Note: the PDK is modified. The flow below ran on ASAP7 with modified .lib files, in which the cells' delays, pin capacitances and power were randomly rescaled. The results are therefore not those of the original ASAP7. The other PDK files (.lef, .gds, wire RC) are unchanged.

## config.mk

```make
export PLATFORM = asap7
export DESIGN_NAME = fifo_write_arbiter
export DESIGN_NICKNAME = d
export VERILOG_FILES = /design/src/rtl/fifo_wr_arb_pkg.sv /design/src/rtl/fifo_write_arbiter_rr_picker.sv /design/src/rtl/fifo_write_arbiter.sv
export SDC_FILE = /design/constraint.sdc
export NUM_CORES = 1
export LEC_CHECK = 0
export ABC_AREA = 1
export BUFFER_PORTS_ARGS = -buffer_cell BUFx2_ASAP7_75t_R
export CAP_MARGIN = 25
export CORE_UTILIZATION = 47
export CORNER = TC
export CTS_BUF_LIST = BUFx2_ASAP7_75t_R BUFx4_ASAP7_75t_R BUFx8_ASAP7_75t_R
export CTS_CLUSTER_SIZE = 14
export DETAILED_ROUTE_END_ITERATION = 8
export GPL_TIMING_DRIVEN = 0
export PLACE_DENSITY = 0.91
export RECOVER_POWER = 50
export SYNTH_ARGS = -nofsm -noshare
export SYNTH_HDL_FRONTEND = slang
export SYNTH_HIERARCHICAL = 1
export SYNTH_MINIMUM_KEEP_SIZE = 0
export SYNTH_SLANG_ARGS = --single-unit
export TC_NLDM_LIB_FILES = /design/modified/asap7sc7p5t_AO_RVT_TT_nldm_211120.lib /design/modified/asap7sc7p5t_INVBUF_RVT_TT_nldm_220122.lib /design/modified/asap7sc7p5t_OA_RVT_TT_nldm_211120.lib /design/modified/asap7sc7p5t_SIMPLE_RVT_TT_nldm_211120.lib /design/modified/asap7sc7p5t_SEQ_RVT_TT_nldm_220123.lib
export TNS_END_PERCENT = 10
```

## constraint.sdc

```tcl
# times in ps, capacitances in fF
create_clock -name clock -period 540 [get_ports clock]
set_clock_uncertainty 10 [all_clocks]
set_input_delay 108 -clock clock [delete_from_list [all_inputs] [get_ports clock]]
set_output_delay 108 -clock clock [all_outputs]
set_load 0.5 [all_outputs]
```

## src/rtl/fifo_wr_arb_pkg.sv

```systemverilog
// Shared types and helpers for the round-robin buffer write arbiter.
// The optional per-requester statistics are enabled by FIFO_WR_ARB_STATS_EN.
package fifo_wr_arb_pkg;

   typedef enum logic {
      IDLE  = 1'b0,
      BURST = 1'b1
   } state_e;

   localparam int DATA_W_DEFAULT = 16;

   // Index wrap by comparison so non-power-of-two requester counts work.
   function automatic int wrap_inc(input int idx, input int n);
      return (idx >= n - 1) ? 0 : idx + 1;
   endfunction

endpackage

```

## src/rtl/fifo_write_arbiter_rr_picker.sv

```systemverilog
// Combinational round-robin picker: first valid index strictly after last_grant_i,
// wrapping modulo NUM_REQ, so last_grant_i itself is the lowest priority.
module rr_picker
   import fifo_wr_arb_pkg::*;
#(
   parameter  int NUM_REQ = 4,
   localparam int IDX_W   = $clog2(NUM_REQ)
) (
   input  logic [NUM_REQ-1:0] valid_i,
   input  logic [IDX_W-1:0]   last_grant_i,
   output logic [IDX_W-1:0]   pick_o,
   output logic               any_valid_o
);

   logic [IDX_W-1:0] idx;
   logic             found;

   // NOTE: every variable gets a default before the loop so no latch is inferred.
   always_comb begin
      pick_o = last_grant_i;
      found  = 1'b0;
      idx    = last_grant_i;
      for (int k = 0; k < NUM_REQ; k++) begin
         idx = IDX_W'(wrap_inc(int'(idx), NUM_REQ));
         if (!found && valid_i[idx]) begin
            found  = 1'b1;
            pick_o = idx;
         end
      end
   end

   assign any_valid_o = |valid_i;

endmodule

```

## src/rtl/fifo_write_arbiter.sv

```systemverilog
// Round-robin arbiter sharing the write port of the dual-clock buffer among NUM_REQ producers.
// Define FIFO_WR_ARB_STATS_EN to add per-requester accepted-word counters (stat_sel/stat_count).
module fifo_write_arbiter
   import fifo_wr_arb_pkg::*;
#(
   parameter  int NUM_REQ   = 4,
   parameter  int DATA_W    = DATA_W_DEFAULT,
   parameter  int MAX_BURST = 4,
   parameter  int CNT_W     = 16,
   localparam int IDX_W     = $clog2(NUM_REQ)
) (
   input  logic                      clock,
   input  logic                      reset_n,
   input  logic [NUM_REQ-1:0]        req_valid,
   input  logic [NUM_REQ*DATA_W-1:0] req_data,
   output logic [NUM_REQ-1:0]        req_ready,
   input  logic                      buffer_full,
   output logic [DATA_W-1:0]         data_1,
   output logic                      data_1_en,
   output logic [IDX_W-1:0]          grant_id,
`ifdef FIFO_WR_ARB_STATS_EN
   input  logic [IDX_W-1:0]          stat_sel,
   output logic [CNT_W-1:0]          stat_count,
`endif
   output logic                      busy
);

   localparam int           BW       = $clog2(MAX_BURST) + 1;
   localparam logic [BW-1:0] LAST_CNT = BW'(MAX_BURST - 1);

   state_e           state_q;
   logic [IDX_W-1:0] grant_id_q;
   logic [IDX_W-1:0] last_grant_q;
   logic [BW-1:0]    burst_cnt_q;

   logic [IDX_W-1:0] pick;
   logic             any_valid;
   logic             grant_valid;
   logic             xfer;

   rr_picker #(.NUM_REQ(NUM_REQ)) u_picker (
      .valid_i      (req_valid),
      .last_grant_i (last_grant_q),
      .pick_o       (pick),
      .any_valid_o  (any_valid)
   );

   assign grant_valid = req_valid[grant_id_q];
   // Transfer is combinational in BURST so a granted word moves with no extra cycle.
   assign xfer        = (state_q == BURST) && grant_valid && !buffer_full;

   // NOTE: sequential state uses non-blocking assignments only.
   always_ff @(posedge clock or negedge reset_n) begin
      if (!reset_n) begin
         state_q      <= IDLE;
         grant_id_q   <= '0;
         last_grant_q <= IDX_W'(NUM_REQ - 1);
         burst_cnt_q  <= '0;
      end else begin
         case (state_q)
            IDLE: begin
               if (any_valid) begin
                  grant_id_q   <= pick;
                  last_grant_q <= pick;
                  burst_cnt_q  <= '0;
                  state_q      <= BURST;
               end
            end
            BURST: begin
               if (!grant_valid) begin
                  state_q <= IDLE;
               end else if (xfer) begin
                  burst_cnt_q <= burst_cnt_q + 1'b1;
                  if (burst_cnt_q == LAST_CNT) state_q <= IDLE;
               end
            end
            default: state_q <= IDLE;
         endcase
      end
   end

   assign req_ready = xfer ? (NUM_REQ'(1) << grant_id_q) : '0;
   assign data_1_en = xfer;
   assign data_1    = xfer ? req_data[grant_id_q*DATA_W +: DATA_W] : '0;
   assign grant_id  = grant_id_q;
   assign busy      = (state_q == BURST);

`ifdef FIFO_WR_ARB_STATS_EN
   logic [CNT_W-1:0] cnt_q [NUM_REQ];
   logic [CNT_W-1:0] stat_count_q;

   // NOTE: the counters are a handful of flops, not a RAM, so they take the async reset.
   always_ff @(posedge clock or negedge reset_n) begin
      if (!reset_n) begin
         for (int i = 0; i < NUM_REQ; i++) cnt_q[i] <= '0;
         stat_count_q <= '0;
      end else begin
         if (xfer && (cnt_q[grant_id_q] != '1))
            cnt_q[grant_id_q] <= cnt_q[grant_id_q] + 1'b1;
         stat_count_q <= cnt_q[stat_sel];
      end
   end

   assign stat_count = stat_count_q;
`endif

endmodule

```

## asap7_excerpts/config.mk

```make
# From asap7/config.mk (excerpt)
# A value set with ?= is a default, which the design's own settings replace.
export DONT_USE_CELLS          = *x1p*_ASAP7* *xp*_ASAP7*
export DONT_USE_CELLS          += SDF* ICG*
export IO_PLACER_H             ?= M4
export IO_PLACER_V             ?= M5
export MIN_ROUTING_LAYER       ?= M2
export MIN_CLK_ROUTING_LAYER   ?= M4
export MAX_ROUTING_LAYER       ?= M7
```

## asap7_excerpts/tech.lef

```lef
# From asap7/lef/asap7_tech_1x_201209.lef (excerpt)
LAYER M2
  TYPE ROUTING ;
  DIRECTION HORIZONTAL ;
  WIDTH 0.018 ;
  PITCH 0.045 0.036 ;
END M2
LAYER M3
  TYPE ROUTING ;
  DIRECTION VERTICAL ;
  PITCH 0.036 ;
  WIDTH 0.018 ;
END M3
LAYER M4
  TYPE ROUTING ;
  DIRECTION HORIZONTAL ;
  PITCH 0.048 ;
  WIDTH 0.024 ;
END M4
LAYER M5
  TYPE ROUTING ;
  DIRECTION VERTICAL ;
  PITCH 0.048 ;
  WIDTH 0.024 ;
END M5
LAYER M6
  TYPE ROUTING ;
  DIRECTION HORIZONTAL ;
  PITCH 0.064 ;
  WIDTH 0.032 ;
END M6
LAYER M7
  TYPE ROUTING ;
  DIRECTION VERTICAL ;
  PITCH 0.064 ;
  WIDTH 0.032 ;
  TYPE ROUTING ;
  DIRECTION VERTICAL ;
END M7
# From asap7/lef/asap7sc7p5t_28_R_1x_220121a.lef (excerpt)
SITE asap7sc7p5t
  CLASS CORE ;
  SIZE 0.054 BY 0.270 ;
END asap7sc7p5t
```

## asap7_excerpts/setRC.tcl

```tcl
# From asap7/setRC.tcl (excerpt)
# Resistance in kohm and capacitance in fF, per um of wire. Final timing uses extracted values instead.
set_layer_rc -layer M2 -resistance 4.62311E-02 -capacitance 1.84542E-01
set_layer_rc -layer M3 -resistance 3.63251E-02 -capacitance 1.53955E-01
set_layer_rc -layer M4 -resistance 2.03083E-02 -capacitance 1.89434E-01
set_layer_rc -layer M5 -resistance 1.93005E-02 -capacitance 1.71593E-01
set_layer_rc -layer M6 -resistance 1.18619E-02 -capacitance 1.76146E-01
set_layer_rc -layer M7 -resistance 1.25311E-02 -capacitance 1.47030E-01
set_wire_rc -signal -resistance 3.23151E-02 -capacitance 1.73323E-01
set_wire_rc -clock -resistance 5.13971E-02 -capacitance 1.44549E-01
```

## asap7_excerpts/modified/cells.lib

```liberty
/* modified .lib: these are not the original PDK's values */
/* An excerpt, not the whole library; the values are the modified ones that the flow read. Cells:
   for some kinds of gate, the type with the most total area after synthesis of run 1. It also
   covers part of the worst setup path after layout of run 1. Some of that path's arcs have their
   delay table, with only the index points near the path's slews and loads. Where several tables fit
   an arc's edges, the slowest sets its delay; tables that set no delay on this path are left out.
   Further tables are examples, with their first few index points only. Units and nominal
   conditions, the same in each file, are given once. Other cells, attributes and tables are
   omitted. */
/* /design/modified/asap7sc7p5t_AO_RVT_TT_nldm_211120.lib (modified) */
library (asap7sc7p5t_AO_RVT_TT_nldm_211120) {
  delay_model : table_lookup;
  capacitive_load_unit (1,ff);
  leakage_power_unit : "1pW";
  time_unit : "1ps";
  voltage_unit : "1V";
  nom_voltage : 0.7;
  lu_table_template (delay_template_7x7_x1) {
    variable_1 : input_net_transition;
    variable_2 : total_output_net_capacitance;
  }
  power_lut_template (power_template_7x7_x1) {
    variable_1 : input_transition_time;
    variable_2 : total_output_net_capacitance;
  }
  cell (AO22x1_ASAP7_75t_R) {
    area : 0.13122;
    leakage_power () {
      value : 99.8042;
    }
    pin (Y) {
      direction : output;
      function : "(A1 * A2) + (B1 * B2)";
      timing () {
        related_pin : "B1";
        timing_sense : positive_unate;
        timing_type : combinational;
        when : "(!A1 * A2 * B2)";
        cell_fall (delay_template_7x7_x1) {
          index_1 ("20, 40, 80");
          index_2 ("0.72, 1.44");
          values ( \
            "30.6299, 34.074", \
            "37.0436, 40.4951", \
            "46.8067, 50.4249" \
          );
        }
      }
      internal_power () {
        related_pin : "B2";
        when : "(!A1 * !A2 * B1)";
        rise_power (power_template_7x7_x1) {
          index_1 ("5, 10, 20");
          index_2 ("0.72, 1.44, 2.88");
          values ( \
            "0.0912991, 0.0950409, 0.098582", \
            "0.0888096, 0.0921694, 0.0957898", \
            "0.0846021, 0.0868136, 0.0901762" \
          );
        }
      }
    }
    pin (A1) {
      direction : input;
      capacitance : 0.347156;
    }
    pin (A2) {
      direction : input;
      capacitance : 0.379976;
    }
    pin (B1) {
      direction : input;
      capacitance : 0.369147;
    }
    pin (B2) {
      direction : input;
      capacitance : 0.393801;
    }
  }
}
/* /design/modified/asap7sc7p5t_INVBUF_RVT_TT_nldm_220122.lib (modified) */
library (asap7sc7p5t_INVBUF_RVT_TT_nldm_211120) {
  lu_table_template (delay_template_7x7_x1) {
    variable_1 : input_net_transition;
    variable_2 : total_output_net_capacitance;
  }
  cell (BUFx12f_ASAP7_75t_R) {
    area : 0.26244;
    leakage_power () {
      value : 548.425;
    }
    pin (Y) {
      direction : output;
      function : "A";
    }
    pin (A) {
      direction : input;
      capacitance : 2.38974;
    }
  }
  cell (BUFx2_ASAP7_75t_R) {
    area : 0.0729;
    pin (Y) {
      direction : output;
      function : "A";
      timing () {
        related_pin : "A";
        timing_sense : positive_unate;
        timing_type : combinational;
        cell_fall (delay_template_7x7_x1) {
          index_1 ("10, 20, 40, 80");
          index_2 ("1.44, 2.88, 5.76, 11.52");
          values ( \
            "25.596, 29.4954, 36.1799, 48.4718", \
            "30.2696, 34.0603, 40.6597, 53.0812", \
            "38.4446, 42.4454, 49.1562, 61.4977", \
            "49.7213, 54.0318, 61.088, 73.5627" \
          );
        }
      }
    }
    pin (A) {
      direction : input;
      capacitance : 0.544965;
    }
  }
  cell (INVx1_ASAP7_75t_R) {
    area : 0.04374;
    leakage_power () {
      value : 24.0446;
    }
    pin (Y) {
      direction : output;
      function : "!A";
      timing () {
        related_pin : "A";
        timing_sense : negative_unate;
        timing_type : combinational;
        cell_fall (delay_template_7x7_x1) {
          index_1 ("20, 40");
          index_2 ("1.44, 2.88, 5.76");
          values ( \
            "24.475, 33.6751, 50.6855", \
            "32.6154, 44.9873, 64.1397" \
          );
        }
      }
    }
    pin (A) {
      direction : input;
      capacitance : 0.663323;
    }
  }
}
/* /design/modified/asap7sc7p5t_OA_RVT_TT_nldm_211120.lib (modified) */
library (asap7sc7p5t_OA_RVT_TT_nldm_211120) {
  lu_table_template (delay_template_7x7_x1) {
    variable_1 : input_net_transition;
    variable_2 : total_output_net_capacitance;
  }
  power_lut_template (power_template_7x7_x1) {
    variable_1 : input_transition_time;
    variable_2 : total_output_net_capacitance;
  }
  cell (OA21x2_ASAP7_75t_R) {
    area : 0.10206;
    leakage_power () {
      value : 108.471;
    }
    pin (Y) {
      direction : output;
      function : "(A1 * B) + (A2 * B)";
      timing () {
        related_pin : "A1";
        timing_sense : positive_unate;
        timing_type : combinational;
        cell_fall (delay_template_7x7_x1) {
          index_1 ("5, 10, 20");
          index_2 ("1.44, 2.88, 5.76");
          values ( \
            "31.0168, 35.5493, 43.0059", \
            "32.6518, 37.1717, 44.6395", \
            "35.9325, 40.447, 47.9194" \
          );
        }
      }
      internal_power () {
        related_pin : "B";
        when : "(!A1 * A2)";
        rise_power (power_template_7x7_x1) {
          index_1 ("5, 10, 20");
          index_2 ("1.44, 2.88");
          values ( \
            "0.197377, 0.206915", \
            "0.193169, 0.20242", \
            "0.188414, 0.192696" \
          );
        }
      }
    }
    pin (A1) {
      direction : input;
      capacitance : 0.465935;
    }
    pin (A2) {
      direction : input;
      capacitance : 0.491308;
    }
    pin (B) {
      direction : input;
      capacitance : 0.481029;
    }
  }
}
/* /design/modified/asap7sc7p5t_SIMPLE_RVT_TT_nldm_211120.lib (modified) */
library (asap7sc7p5t_SIMPLE_RVT_TT_nldm_211120) {
  lu_table_template (delay_template_7x7_x1) {
    variable_1 : input_net_transition;
    variable_2 : total_output_net_capacitance;
  }
  cell (AND2x2_ASAP7_75t_R) {
    area : 0.08748;
    leakage_power () {
      value : 74.893;
    }
    pin (Y) {
      direction : output;
      function : "(A * B)";
      timing () {
        related_pin : "A";
        timing_sense : positive_unate;
        timing_type : combinational;
        cell_rise (delay_template_7x7_x1) {
          index_1 ("5, 10, 20");
          index_2 ("1.44, 2.88");
          values ( \
            "33.5529, 39.7401", \
            "35.6444, 41.8129", \
            "39.6306, 45.7885" \
          );
        }
      }
    }
    pin (A) {
      direction : input;
      capacitance : 0.555825;
    }
    pin (B) {
      direction : input;
      capacitance : 0.60527;
    }
  }
  cell (NAND2x1_ASAP7_75t_R) {
    area : 0.08748;
    leakage_power () {
      value : 76.6378;
    }
    pin (Y) {
      direction : output;
      function : "(!A) + (!B)";
      timing () {
        related_pin : "A";
        timing_sense : negative_unate;
        timing_type : combinational;
        cell_rise (delay_template_7x7_x1) {
          index_1 ("40, 80, 160");
          index_2 ("0.72, 1.44, 2.88");
          values ( \
            "24.5312, 29.1183, 36.967", \
            "33.5699, 40.0746, 50.5449", \
            "46.4982, 55.3757, 69.6542" \
          );
        }
      }
    }
    pin (A) {
      direction : input;
      capacitance : 0.950576;
    }
    pin (B) {
      direction : input;
      capacitance : 0.950718;
    }
  }
  cell (NOR2x1_ASAP7_75t_R) {
    area : 0.08748;
    leakage_power () {
      value : 84.5247;
    }
    pin (Y) {
      direction : output;
      function : "(!A * !B)";
      timing () {
        related_pin : "A";
        timing_sense : negative_unate;
        timing_type : combinational;
        cell_rise (delay_template_7x7_x1) {
          index_1 ("5, 10, 20");
          index_2 ("0.72, 1.44, 2.88");
          values ( \
            "11.2054, 14.5927, 21.2658", \
            "13.0207, 16.4348, 23.1426", \
            "15.903, 19.702, 26.4458" \
          );
        }
      }
    }
    pin (A) {
      direction : input;
      capacitance : 0.981333;
    }
    pin (B) {
      direction : input;
      capacitance : 0.996836;
    }
  }
  cell (OR4x1_ASAP7_75t_R) {
    area : 0.10206;
    leakage_power () {
      value : 48.8548;
    }
    pin (Y) {
      direction : output;
      function : "(A) + (B) + (C) + (D)";
      timing () {
        related_pin : "A";
        timing_sense : positive_unate;
        timing_type : combinational;
        cell_rise (delay_template_7x7_x1) {
          index_1 ("5, 10, 20");
          index_2 ("0.72, 1.44, 2.88");
          values ( \
            "25.2385, 30.9713, 41.8603", \
            "28.4079, 34.1137, 45.0128", \
            "33.8588, 39.5679, 50.4812" \
          );
        }
      }
    }
    pin (A) {
      direction : input;
      capacitance : 0.524634;
    }
    pin (B) {
      direction : input;
      capacitance : 0.485632;
    }
    pin (C) {
      direction : input;
      capacitance : 0.482044;
    }
    pin (D) {
      direction : input;
      capacitance : 0.499164;
    }
  }
  cell (TIEHIx1_ASAP7_75t_R) {
    area : 0.04374;
    leakage_power () {
      value : 0.57871;
    }
    pin (H) {
      direction : output;
      function : "1";
    }
  }
  cell (XOR2x1_ASAP7_75t_R) {
    area : 0.17496;
    leakage_power () {
      value : 169.412;
    }
    pin (Y) {
      direction : output;
      function : "(A * !B) + (!A * B)";
      timing () {
        related_pin : "A";
        timing_sense : positive_unate;
        timing_type : combinational;
        when : "!B";
        cell_rise (delay_template_7x7_x1) {
          index_1 ("5, 10");
          index_2 ("0.72, 1.44, 2.88");
          values ( \
            "19.596, 23.1902, 29.884", \
            "21.5453, 25.0691, 31.7846" \
          );
        }
      }
    }
    pin (A) {
      direction : input;
      capacitance : 1.519;
    }
    pin (B) {
      direction : input;
      capacitance : 1.52258;
    }
  }
}
/* /design/modified/asap7sc7p5t_SEQ_RVT_TT_nldm_220123.lib (modified) */
library (asap7sc7p5t_SEQ_RVT_TT_nldm_220123) {
  lu_table_template (delay_template_7x7) {
    variable_1 : input_net_transition;
    variable_2 : total_output_net_capacitance;
  }
  power_lut_template (passive_power_template_7x1) {
    variable_1 : input_transition_time;
  }
  cell (DFFASRHQNx1_ASAP7_75t_R) {
    area : 0.37908;
    leakage_power () {
      value : 141.392;
    }
    pin (QN) {
      direction : output;
      function : "IQN";
      timing () {
        related_pin : "CLK";
        timing_sense : non_unate;
        timing_type : rising_edge;
        cell_fall (delay_template_7x7) {
          index_1 ("10, 20");
          index_2 ("0.72, 1.44, 2.88");
          values ( \
            "76.7195, 84.9982, 97.9025", \
            "81.487, 89.768, 102.675" \
          );
        }
      }
    }
    pin (CLK) {
      direction : input;
      capacitance : 0.379577;
      internal_power () {
        when : "(!D * !RESETN * !SETN * !QN)";
        rise_power (passive_power_template_7x1) {
          index_1 ("5, 10, 20");
          values ( \
            "0.315077, 0.311647, 0.305889" \
          );
        }
      }
    }
    pin (D) {
      direction : input;
      capacitance : 0.460577;
    }
    pin (RESETN) {
      direction : input;
      capacitance : 0.606628;
    }
    pin (SETN) {
      direction : input;
      capacitance : 0.885149;
    }
    ff (IQN,IQNN) {
      clear : "!SETN";
      clocked_on : "CLK";
      next_state : "!D";
      preset : "!RESETN";
    }
  }
}
```

Results with the modified .lib:
The excerpt's cells in the synthesized netlist of run 1
{ "synth_cell_usage": {"columns": ["cell", "n", "total_area_um2"], "rows": [
  ["AO22x1", 32, 4.199],
  ["DFFASRHQNx1", 8, 3.033],
  ["OA21x2", 17, 1.735],
  ["NAND2x1", 16, 1.400],
  ["NOR2x1", 12, 1.050],
  ["INVx1", 13, 0.569],
  ["BUFx12f", 2, 0.525],
  ["XOR2x1", 2, 0.350],
  ["BUFx2", 4, 0.292],
  ["AND2x2", 3, 0.262],
  ["OR4x1", 1, 0.102],
  ["TIEHIx1", 1, 0.044],
  ["types not in the excerpt (18)", 53, 6.546],
  ["all cells", 164, 20.106]
]} }

Cell delays on the worst setup path of the routed design of run 1
Extracted parasitics: loads include the wires, and delays are computed at the effective capacitance, not at the whole load.
{ "layout_path_start": {"path_kind": "register to output", "launch_clk_at_ps": 47.2} }
{ "layout_arcs": {"columns": ["cell", "pins", "edges", "input_wire_delay_ps", "input_slew_ps", "fanout", "output_load_fF", "arc_delay_ps", "t_out_ps"], "rows": [
  ["DFFASRHQNx1", "CLK to QN", "rise to fall", 0.0, 16.0, 1, 0.69, 79.2, 126.4],
  ["BUFx2", "A to Y", "fall to fall", 0.1, 29.0, 5, 9.45, 51.5, 178.0],
  ["NAND2x1", "A to Y", "fall to rise", 1.7, 49.5, 1, 0.68, 26.4, 206.0],
  ["INVx1", "A to Y", "rise to fall", 0.0, 25.6, 8, 4.64, 47.3, 253.4],
  ["BUFx2", "A to Y", "fall to fall", 0.1, 67.8, 10, 5.55, 56.7, 310.2],
  ["AO22x1", "B1 to Y", "fall to fall", 0.2, 32.3, 1, 0.55, 33.7, 344.1],
  ["OA21x2", "A1 to Y", "fall to fall", 0.0, 11.1, 1, 0.73, 30.8, 375.0],
  ["BUFx2", "A to Y", "fall to fall", 0.1, 11.4, 1, 1.05, 25.2, 400.2]
]} }
{ "layout_capture": {"t_arrival_ps": 400.3, "t_required_ps": 422.0, "path_slack_ps": 21.7} }

Results with the modified .lib:
==> key figures, run 1 <==
Status
  • Status: finished, final reports clean

STA
  • Worst slew margin: 59.9%
  • Hold WS: 36.9 ps
  • Worst-margin pin slew: approximately 130 ps
  • Final WS setup: 21.7 ps
  • Endpoints failing hold: 0
  • # setup viols final: 0
  • Slew Viols, Final: 0
  • Period utilisation layout: 96.0%
  • TNS Setup: 0 ps
  • Max Clk Rate: 1.93 GHz
  • Final min period: 518 ps
  • RSZ-0062 raised after global routing: false

Clock tree
  • Total clock sinks: 8
  • Worst-Skew Late Latency: 47 ps
  • Clk pin slew, worst setup/hold paths: 16 ps
  • # resized after CTS: 0
  • Post-CTS setup buffer count: 0
  • CTS tree: done
  • CTS Buf Count: 3
  • Clk buf depth: 2
  • CTS Hold Bufs: 0
  • Clk root buf: BUFx2
  • Maximum level of the CTS H-tree: 1

Placed design
  • DP Wirelength: 490 µm
  • RD Place Congestion: 0.545
  • IO buf count: 94
  • Place WS: slightly above 70 ps
  • Placed Instances: a little over 300
  • Dpl cell area: roughly 29 µm²

Floorplan
  • Site Rows: 23
  • Starting Density: 50.0%
  • Die X: 8.54 µm
  • Ports: 95
  • Die area: 72.9 µm²
  • Die Y: ~8.5 µm
  • Core region area: 40.2 µm²

Worst setup path
  • Worst path required time: 422 ps
  • Crit end category: primary output
  • Crit Path Category: reg2out
  • Arrival time worst endpoint: around 400 ps
  • Critical Path Start Type: register
  • Max FO, Critical Path: 10

Logic synthesis
  • Unique masters post-synth: 30
  • Sequential element share of the synthesized area: between 15 and 20%
  • Seq cells post-synth: 8
  • Post-Syn Instances: 164
  • Main synth FF type: DFFASRHQNx1
  • Avg Inst Size Synth: between 0.1 and 0.15 µm²
  • Synth warn: 33
  • FFs w/ async S/R, synth: 100%
  • Cell area after synthesis: about 20 µm²

Routing
  • DR iter-0 viols: 32
  • M3 wire len: 233 µm
  • Routed len/inst: 1.76 µm
  • M2 WL: 161 µm
  • Final wirelength: 552 µm
  • ANT nets after route: 0
  • M4 wire length: 93 µm
  • DRC errors left: 0
  • Via count: around 2000
  • First-pass DRT Iterations: 3
  • Via/cell ratio: 6.19

Final layout
  • Layout cell share with drive strength beyond 1: 52.6%
  • Design area: 28.7 µm²
  • Post-layout util: 71.4%
  • Layout area overhead: 42.9%
  • Most frequent cells in the layout: BUFx2, AO22x1, OA21x2
  • Antenna cells: 0
  • Leading cell type in the layout, fill and taps excluded: BUFx2
  • Final-stage net count: roughly 340
  • Fin cells: 314

Run
  • Max-Cap Viols: 0

Pwr
  • LEAKAGE: 16.1 nW
  • Pwr per Cell Area: 9690 nW/µm²
  • Peak supply drop: 2350 µV
  • Pwr Total: ~0.28 mW

Global routing
  • Vias in the first global route: ~1900
  • First-pass GRT wire length: 843 µm
  • Largest net degree at the start of global routing: 11
  • Aggregate global-route resource usage: 9.19%
  • GRT overflow: 0

Min path
  • Hold Path Class: in2async
-- cell type report --
cell class | instances | area [µm²]
Tie cell | 8 | 0.350
Fill cell | 206 | 11.5
Clock buffer | 3 | 0.219
Sequential cell | 8 | 3.03
Buffer | 10 | 1.18
Timing Repair Buffer | 94 | 6.85
Inverter | 17 | 1.12
Tap cell | 46 | 1.34
Multi-Input combinational cell | 128 | 14.6
-- cells in the mapped netlist (2+ instances only) --
master	number	area share [%]
AO22x1	32	21
OA21x2	17	8.6
NAND2x1	16	7.0
INVx1	13	2.8
NOR2x1	12	5.2
AOI21x1	11	6.4
OAI21x1	10	5.8
DFFASRHQNx1	8	15
AO21x1	6	2.6
NAND2x2	6	4.4
BUFx2	4	1.5
AND2x2	3	1.3
AND3x1	3	1.3
BUFx12f	2	2.6
BUFx3	2	0.87
BUFx6f	2	1.5
INVx8	2	1.5
NOR2x2	2	1.5
XOR2x1	2	1.7
-- layer usage --
metal | share of wire, % | GRT usage [%] | up-vias
M7 | 0 | 0 | -
M6 | 0 | 0 | 0
M5 | 11 | 4.28 | 0
M4 | 17 | 2.90 | 56
M3 | 42 | 18.1 | 166
M2 | 29 | 19.7 | 945
M1 | - | - | 777
-- registers in the layout, indices dropped and copies added (netlist names) --
signal	flops
burst_cnt_q	3
busy	1
grant_id	2
last_grant_q	2
-- cell families after synthesis --
logic type             after synthesis  synth area share (%)
AO/OA/AOI/OAI                       78                  45.9
AND/OR/NAND/NOR                     46                  23.4
buffers and inverters               27                  12.0
flip-flops                           8                  15.1
XOR/XNOR                             4                  3.41
other                                1                 0.218
-- worst max-delay path, stage by stage, from the launching register on --
cell and delay [ps]:
DFFASRHQNx1 79, BUFx2 51, NAND2x1 26, INVx1 47, BUFx2 57, AO22x1 34
OA21x2 31, BUFx2 25
-- report_power, final --
group          internal, mW  switching [mW]
clock               0.00459         0.00471
sequential           0.0322         0.00387
combinational        0.0984           0.135
total                 0.135           0.143
-- worst paths after layout --
kind | startpoint | to | slack, ps | cells past startpoint
hold / removal | reset_n | grant_id[1]$_DFFE_PN0P_ | 37 | 1
hold reg to reg | burst_cnt_q[2]$_DFFE_PN0P_ | burst_cnt_q[2]$_DFFE_PN0P_ | 79 | 1
setup / recovery | grant_id[1]$_DFFE_PN0P_ | data_1[5] | 22 | 7
max in group asynchronous | reset_n | last_grant_q[1]$_DFFE_PN1P_ | 441 | 1
min in group clock | burst_cnt_q[2]$_DFFE_PN0P_ | burst_cnt_q[2]$_DFFE_PN0P_ | 79 | 1
setup reg to reg | last_grant_q[1]$_DFFE_PN1P_ | last_grant_q[1]$_DFFE_PN1P_ | 92 | 10
No activity file was read; power rests on OpenSTA's default activity.
==> inputs of run 2 (changes only) <==
Settings changed: CORE_UTILIZATION 47 to 45, SYNTH_HIERARCHICAL 1 to default, SYNTH_MINIMUM_KEEP_SIZE 0 to default.
Results with the modified .lib:
==> key figures, run 2 <==
Status
  • Status: finished, final reports clean

Logic synthesis
  • Seq cells post-synth: 8 (unchanged)
  • Post-Syn Instances: 146 (-11%)
  • Yosys top cell by area: AO22x1
  • Top post-synthesis cells by area: AO22x1, DFFASRHQNx1, NAND2x1
  • Most common cell in the synthesized netlist: AO22x1
  • FFs w/ async S/R, synth: 100% (unchanged)
  • Synth warn: 1 (-97%)
  • Main synth FF type: DFFASRHQNx1
  • Cell area after synthesis: 17.9 µm² (-11%)
  • Unique masters post-synth: 27 (-10%)
  • Top cells by count, synth: AO22x1, NAND2x1, OA21x2, INVx1, OAI21x1
  • Top cell type's share of synthesized area: 24.2% (+3.4 points)
  • Sequential element share of the synthesized area: 17.0% (+1.9 points)
  • Avg Inst Size Synth: 0.122 µm² (-0.22%)

Min path
  • Hold Path Class: in2async

Floorplan
  • Die X: 8.30 µm (-2.8%)
  • Starting Density: 45.9% (-4.1 points)
  • Die Y: 8.30 µm (-2.8%)
  • Die area: 68.9 µm² (-5.5%)
  • Ports: 95 (unchanged)
  • Core region area: 38.9 µm² (-3.3%)
  • Site Rows: 23 (unchanged)

Routing
  • Routed len/inst: 1.78 µm (+1.3%)
  • DRC errors left: 0 (unchanged)
  • Via count: 1893 (-2.6%)
  • DR iter-0 viols: 14 (-56%)
  • Via/cell ratio: 6.27 (+1.2%)
  • ANT nets after route: 0 (unchanged)
  • First-pass DRT Iterations: 4 (+1)
  • Final wirelength: 538 µm (-2.5%)

Final layout
  • Max reg flops: 3 (unchanged)
  • Final-stage net count: 329 (-3.5%)
  • Top reg by flops: burst_cnt_q
  • Antenna cells: 0 (unchanged)
  • Most frequent cells in the layout: BUFx2, AO22x1, NAND2x1
  • Layout area overhead: 52.1%
  • Leading cell type in the layout, fill and taps excluded: BUFx2
  • Layout cell share with drive strength beyond 1: 55.5% (+2.9 points)

Global routing
  • Largest net degree at the start of global routing: 11 (unchanged)
  • Aggregate global-route resource usage: 9.37% (+0.17 points)
  • Vias in the first global route: 1821 (-3.2%)
  • GRT overflow: 0 (unchanged)
  • First-pass GRT wire length: 831 µm (-1.4%)

Clock tree
  • CTS Buf Count: 3 (unchanged)
  • Total clock sinks: 8 (unchanged)
  • Clk buf depth: 2 (unchanged)
  • Maximum level of the CTS H-tree: 1 (unchanged)
  • Clk root buf: BUFx2
  • CTS tree: done
  • Worst-Skew Late Latency: 46 ps (about the same)
  • Clk pin slew, worst setup/hold paths: 16 ps (about the same)

Worst setup path
  • Buffers & Inverters on Critical Path: 4 (unchanged)
  • CP max-delay cell: DFFASRHQNx1
  • R2R Path Start: last_grant_q[1]$_DFFE_PN1P_
  • CP Cell Sequence: BUFx6f -> NAND2x1 -> INVx3 -> AO22x2 -> OAI21x1 -> NOR2x2 -> BUFx6f -> AND2x4 -> BUFx2
  • Max FO, Critical Path: 10 (unchanged)
  • Critical Path Start Type: register
  • Cell with the most instances on the worst path: BUFx6f
  • Worst path required time: 422 ps (about the same)
  • Worst setup startpoint: grant_id[0]$_DFFE_PN0P_
  • Crit path max-delay family: buffers and inverters
  • Setup slack, reg-to-reg: 154 ps (+62 ps)
  • Delay of the slowest cell on the worst path: 86 ps (+6 ps)
  • Crit end category: primary output
  • Arrival time worst endpoint: 403 ps (+2 ps)
  • Crit Path Category: reg2out

STA
  • Worst-margin pin slew: 96.6 ps (-31.7 ps)
  • Max Clk Rate: 1.92 GHz (-0.42%)
  • Slew Viols, Final: 0 (unchanged)
  • Final min period: 521 ps (+2.18 ps)
  • TNS Setup: 0 ps (unchanged)
  • RSZ-0062 raised after global routing: false
  • Period utilisation layout: 96.4% (+0.40 points)
  • # setup viols final: 0 (unchanged)
  • Endpoints failing hold: 0 (unchanged)
  • Worst slew margin: 69.8% (+9.9 points)
  • Hold WS: 37.5 ps (+0.506 ps)

Placed design
  • RD Place Congestion: 0.581 (+6.6%)
  • DP Wirelength: 468 µm (-4.4%)
  • IO buf count: 94 (unchanged)

Pwr
  • Switching Share: 50.1% (-1.4 points)
  • LEAKAGE: 14.8 nW (-7.9%)
  • Sequential share of power: 16.0% (+3.1 points)
  • Clock Power Share: 3.5% (+0.2 points)
  • Pwr per Cell Area: 9670 nW/µm² (-0.21%)
  • Pwr Total: 0.263 mW (-5.6%)
  • Switching power: 0.132 mW (-8.2%)
  • Peak supply drop: 2970 µV (+26%)
  • Combinational fraction of design power: 80.5% (-3.2 points)
  • Int Pwr: 0.131 mW (-2.9%)

Run
  • Max-Cap Viols: 0 (unchanged)
==> run 2: path summary, 6_finish.rpt <==
path | to | depth (start not counted)
worst max-delay path | req_ready[2] | 9
worst min-delay path | burst_cnt_q[1]$_DFFE_PN0P_ | 1
worst max register to register | grant_id[1]$_DFFE_PN0P_ | 8
worst min register to register | burst_cnt_q[2]$_DFFE_PN0P_ | 1
max in group asynchronous | last_grant_q[0]$_DFFE_PN1P_ | 1
min in group clock | burst_cnt_q[2]$_DFFE_PN0P_ | 1
==> run 2: power groups by stage <==
stage	Clock, mW	Combinational (mW)	Sequential (mW)
2_1_floorplan	0	0.158	0.0471
3_3_place_gp	0	0.193	0.0481
3_5_place_dp	0	0.196	0.0484
4_1_cts	0.00947	0.207	0.0423
5_1_grt	0.0104	0.223	0.0427
6_report	0.00915	0.211	0.0422
==> run 2: layout make-up <==
class / count / area (µm²)
Multi-Input combinational cell: 115 / 13.3
Inverter: 15 / 0.816
Timing Repair Buffer: 100 / 7.42
Tie cell: 8 / 0.350
Sequential cell: 8 / 3.03
Buffer: 7 / 0.671
Clock buffer: 3 / 0.219
Fill cell: 225 / 11.7
Tap cell: 46 / 1.34
==> run 2: kinds of logic (layout without fill, tap and decap cells) <==
family | Yosys count | in the layout | share of synthesized area [%]
XOR/XNOR | 2 | 2 | 1.80
buffers and inverters | 22 | 125 | 8.24
other | 1 | 8 | 0.245
flip-flops | 8 | 8 | 17.0
AND/OR/NAND/NOR | 37 | 37 | 20.6
AO/OA/AOI/OAI | 76 | 76 | 52.2
==> run 2: metal layers <==
layer	up-vias	GRT usage, %	wire (µm)
M7	-	0	0
M6	0	0	0
M5	0	3.07	22
M4	28	3.48	109
M3	169	18.6	239
M2	950	20.5	167
M1	746	-	-
==> run 2: repair_timing <==
item	4_1_cts	5_1_grt
setup buffers	3	3
cloned	0	0
hold buffers	0	0
endpoints found under the setup margin	21	18
resized for setup	1	0
pin swaps	0	2
==> run 2: through the flow <==
step | utilization (%) | instance area (µm²) | setup slack [ps] | std cells
floorplan | - | 18.2 | 61.3 | 153
global placement | 67.8 | 26.4 | 14.5 | 293
detailed placement | 67.8 | 26.4 | 12.8 | 293
CTS | 69.2 | 26.9 | 2.25 | 299
global route | 69.8 | 27.2 | 3.07 | 302
finish | 69.8 | 27.2 | 19.5 | 302
==> inputs of run 3 (changes only) <==
Settings changed: ABC_AREA 1 to default, CORE_UTILIZATION 45 to 47.
Results with the modified .lib:
==> key figures, run 3 <==
STA
  • Hold WS: 35.6 ps (-1.81 ps)
  • Worst slew margin: 72.3% (+2.5 points)
  • Endpoints failing hold: 0 (unchanged)
  • # setup viols final: 4 (+4)
  • Final min period: 541 ps (+20.3 ps)
  • Slew Viols, Final: 0 (unchanged)
  • Final WS setup: -0.779 ps (-20.3 ps)
  • Worst-margin pin slew: 88.6 ps (-8.04 ps)
  • RSZ-0062 raised after global routing: true
  • Period utilisation layout: 100% (+3.8 points)
  • Max Clk Rate: 1.85 GHz (-3.7%)

Floorplan
  • Die area: 73.7 µm² (+6.9%)
  • Starting Density: 48.1% (+2.2 points)
  • Die Y: 8.58 µm (+3.4%)
  • Core region area: 42.3 µm² (+8.8%)
  • Site Rows: 24 (+4.3%)
  • Die X: 8.58 µm (+3.4%)
  • Ports: 95 (unchanged)

Clock tree
  • Clk pin slew, worst setup/hold paths: 18 ps (+2 ps)
  • Total clock sinks: 8 (unchanged)
  • Maximum level of the CTS H-tree: 1 (unchanged)
  • CTS Buf Count: 3 (unchanged)
  • Clk root buf: BUFx2
  • Worst-Skew Late Latency: 48 ps (+2 ps)
  • CTS tree: done
  • Clk buf depth: 2 (unchanged)
  • CTS Hold Bufs: 0 (unchanged)

Routing
  • DR iter-0 viols: 47 (+33)
  • DRC errors left: 0 (unchanged)
  • Routed len/inst: 1.53 µm (-14%)
  • ANT nets after route: 0 (unchanged)
  • First-pass DRT Iterations: 2 (-2)
  • Via/cell ratio: 6.00 (-4.2%)
  • Final wirelength: 548 µm (+1.9%)
  • Via count: 2155 (+14%)

Global routing
  • GRT overflow: 0 (unchanged)
  • First-pass GRT wire length: 905 µm (+8.9%)
  • Vias in the first global route: 2084 (+14%)
  • Largest net degree at the start of global routing: 11 (unchanged)
  • Aggregate global-route resource usage: 9.23% (-0.14 points)

Logic synthesis
  • Sequential element share of the synthesized area: 14.9% (-2.1 points)
  • Top post-synthesis cells by area: AO21x1, AND2x2, DFFASRHQNx1
  • Main synth FF type: DFFASRHQNx1
  • Seq cells post-synth: 8 (unchanged)
  • Avg Inst Size Synth: 0.100 µm² (-18%)
  • Most common cell in the synthesized netlist: AO21x1
  • Cell area after synthesis: 20.4 µm² (+14%)
  • Yosys top cell by area: AO21x1
  • Top cells by count, synth: AO21x1, AND2x2, BUFx2, OR2x2, OA211x2
  • FFs w/ async S/R, synth: 100% (unchanged)
  • Top cell type's share of synthesized area: 17.2% (-7.1 points)
  • Unique masters post-synth: 26 (-3.7%)
  • Post-Syn Instances: 203 (+39%)
  • Synth warn: 1 (unchanged)

Worst setup path
  • R2R Path End: burst_cnt_q[0]$_DFFE_PN0P_
  • Max FO, Critical Path: 10 (unchanged)
  • Critical Path Start Type: register
  • Buffers & Inverters on Critical Path: 4 (unchanged)
  • Crit Path Category: reg2out
  • Crit end category: primary output
  • R2R Path Start: grant_id[1]$_DFFE_PN0P_
  • Worst Reg2Reg Path Length in Cells: 8 (unchanged)
  • CP max-delay cell: DFFASRHQNx1
  • Delay of the slowest cell on the worst path: 95 ps (+9 ps)
  • Setup slack, reg-to-reg: 122 ps (-32 ps)
  • CP Cell Sequence: BUFx3 -> AND2x2 -> AO21x1 -> AO22x2 -> BUFx6f -> OA211x2 -> BUFx2 -> BUFx2
  • Crit path max-delay family: buffers and inverters
  • Arrival time worst endpoint: 423 ps (+20 ps)
  • Cell with the most instances on the worst path: BUFx2
  • Worst path required time: 422 ps (about the same)

Pwr
  • Pwr per Cell Area: 9330 nW/µm² (-3.5%)
  • Peak supply drop: 2190 µV (-26%)
  • LEAKAGE: 17.7 nW (+20%)
  • Pwr Total: 0.278 mW (+5.7%)

Final layout
  • Antenna cells: 0 (unchanged)
  • Max reg flops: 3 (unchanged)
  • Most frequent cells in the layout: BUFx2, AO21x1, AND2x2
  • Final-stage net count: 384 (+17%)
  • Layout cell share with drive strength beyond 1: 68.2% (+13 points)
  • Layout area overhead: 46.0%
  • Leading cell type in the layout, fill and taps excluded: BUFx2
  • Top reg by flops: burst_cnt_q

Status
  • Failing checks: setup timing
  • Status: complete, but fails checks

Run
  • Max-Cap Viols: 0 (unchanged)

Placed design
  • DP Wirelength: 452 µm (-3.5%)
  • IO buf count: 93 (-1.1%)
  • RD Place Congestion: 0.526 (-9.4%)

Min path
  • Hold Path Class: in2async
## run 3: logic make-up (layout without fill, tap and decap cells)
kind of cell	after synthesis	count (layout)	synth area share (%)
compound gates	67	67	33.1
xor+xnor	2	2	1.65
buf+inv	41	142	13.5
flops	8	8	14.9
other cells	1	8	0.215
simple gates	84	84	36.6
## run 3: layout make-up
type	instances	area, µm²
Sequential cell	8	3.03
Multi-Input combinational cell	153	14.5
Tap cell	48	1.40
Fill cell	247	12.6
Buffer	30	2.52
Tie cell	8	0.350
Inverter	11	0.496
Timing Repair Buffer	98	7.22
Clock buffer	3	0.219
## run 3: routing by layer
layer  part of all wire [%]  wire length (µm)  GRT usage (%)  vias to the layer above
M7                        0                 0              0                        -
M6                        0                 0              0                        0
M5                      7.1                39           4.37                        0
M4                       16                85           5.70                       43
M3                       43               235           16.9                      166
M2                       34               188           18.4                     1063
M1                        -                 -              -                      883
## run 3: what timing repair did
item                                    in CTS  in global routing
gates resized for setup                     12                  0
setup buffers                                5                  0
cloned                                       0                  0
endpoints found under the setup margin      16                 16
## run 3: power breakdown
| part | internal (mW) | total (mW) | switching, mW |
|---|---|---|---|
| sequential | 0.0336 | 0.0420 | 0.00846 |
| combinational | 0.130 | 0.226 | 0.0955 |
| clock | 0.00461 | 0.00975 | 0.00514 |
## run 3: per-stage QoR
step           setup slack (ps)  TNS, ps  instance area [µm²]  instances  util [%]
6_report                 -0.779    -1.11                 29.7        359      70.2
5_1_grt                   -13.5     -161                 29.7        359      70.2
4_1_cts                    1.24        0                 29.8        359      70.4
3_5_place_dp               9.41        0                 28.9        351      68.1
3_3_place_gp               14.0        0                 28.9        351      68.1
2_1_floorplan              70.6        0                 20.7        210         -
## run 3: how the worst max path moves through the flow
stage	from	endpoint	slack, ps	cells past startpoint
floorplan	grant_id[0]$_DFFE_PN0P_	data_1[0]	71	6
global placement	grant_id[0]$_DFFE_PN0P_	data_1[12]	14	7
detailed placement	grant_id[0]$_DFFE_PN0P_	data_1[1]	9	7
CTS	grant_id[1]$_DFFE_PN0P_	data_1[0]	1	8
global route	grant_id[1]$_DFFE_PN0P_	data_1[13]	-13	7
finish	grant_id[1]$_DFFE_PN0P_	data_1[0]	-0.8	8
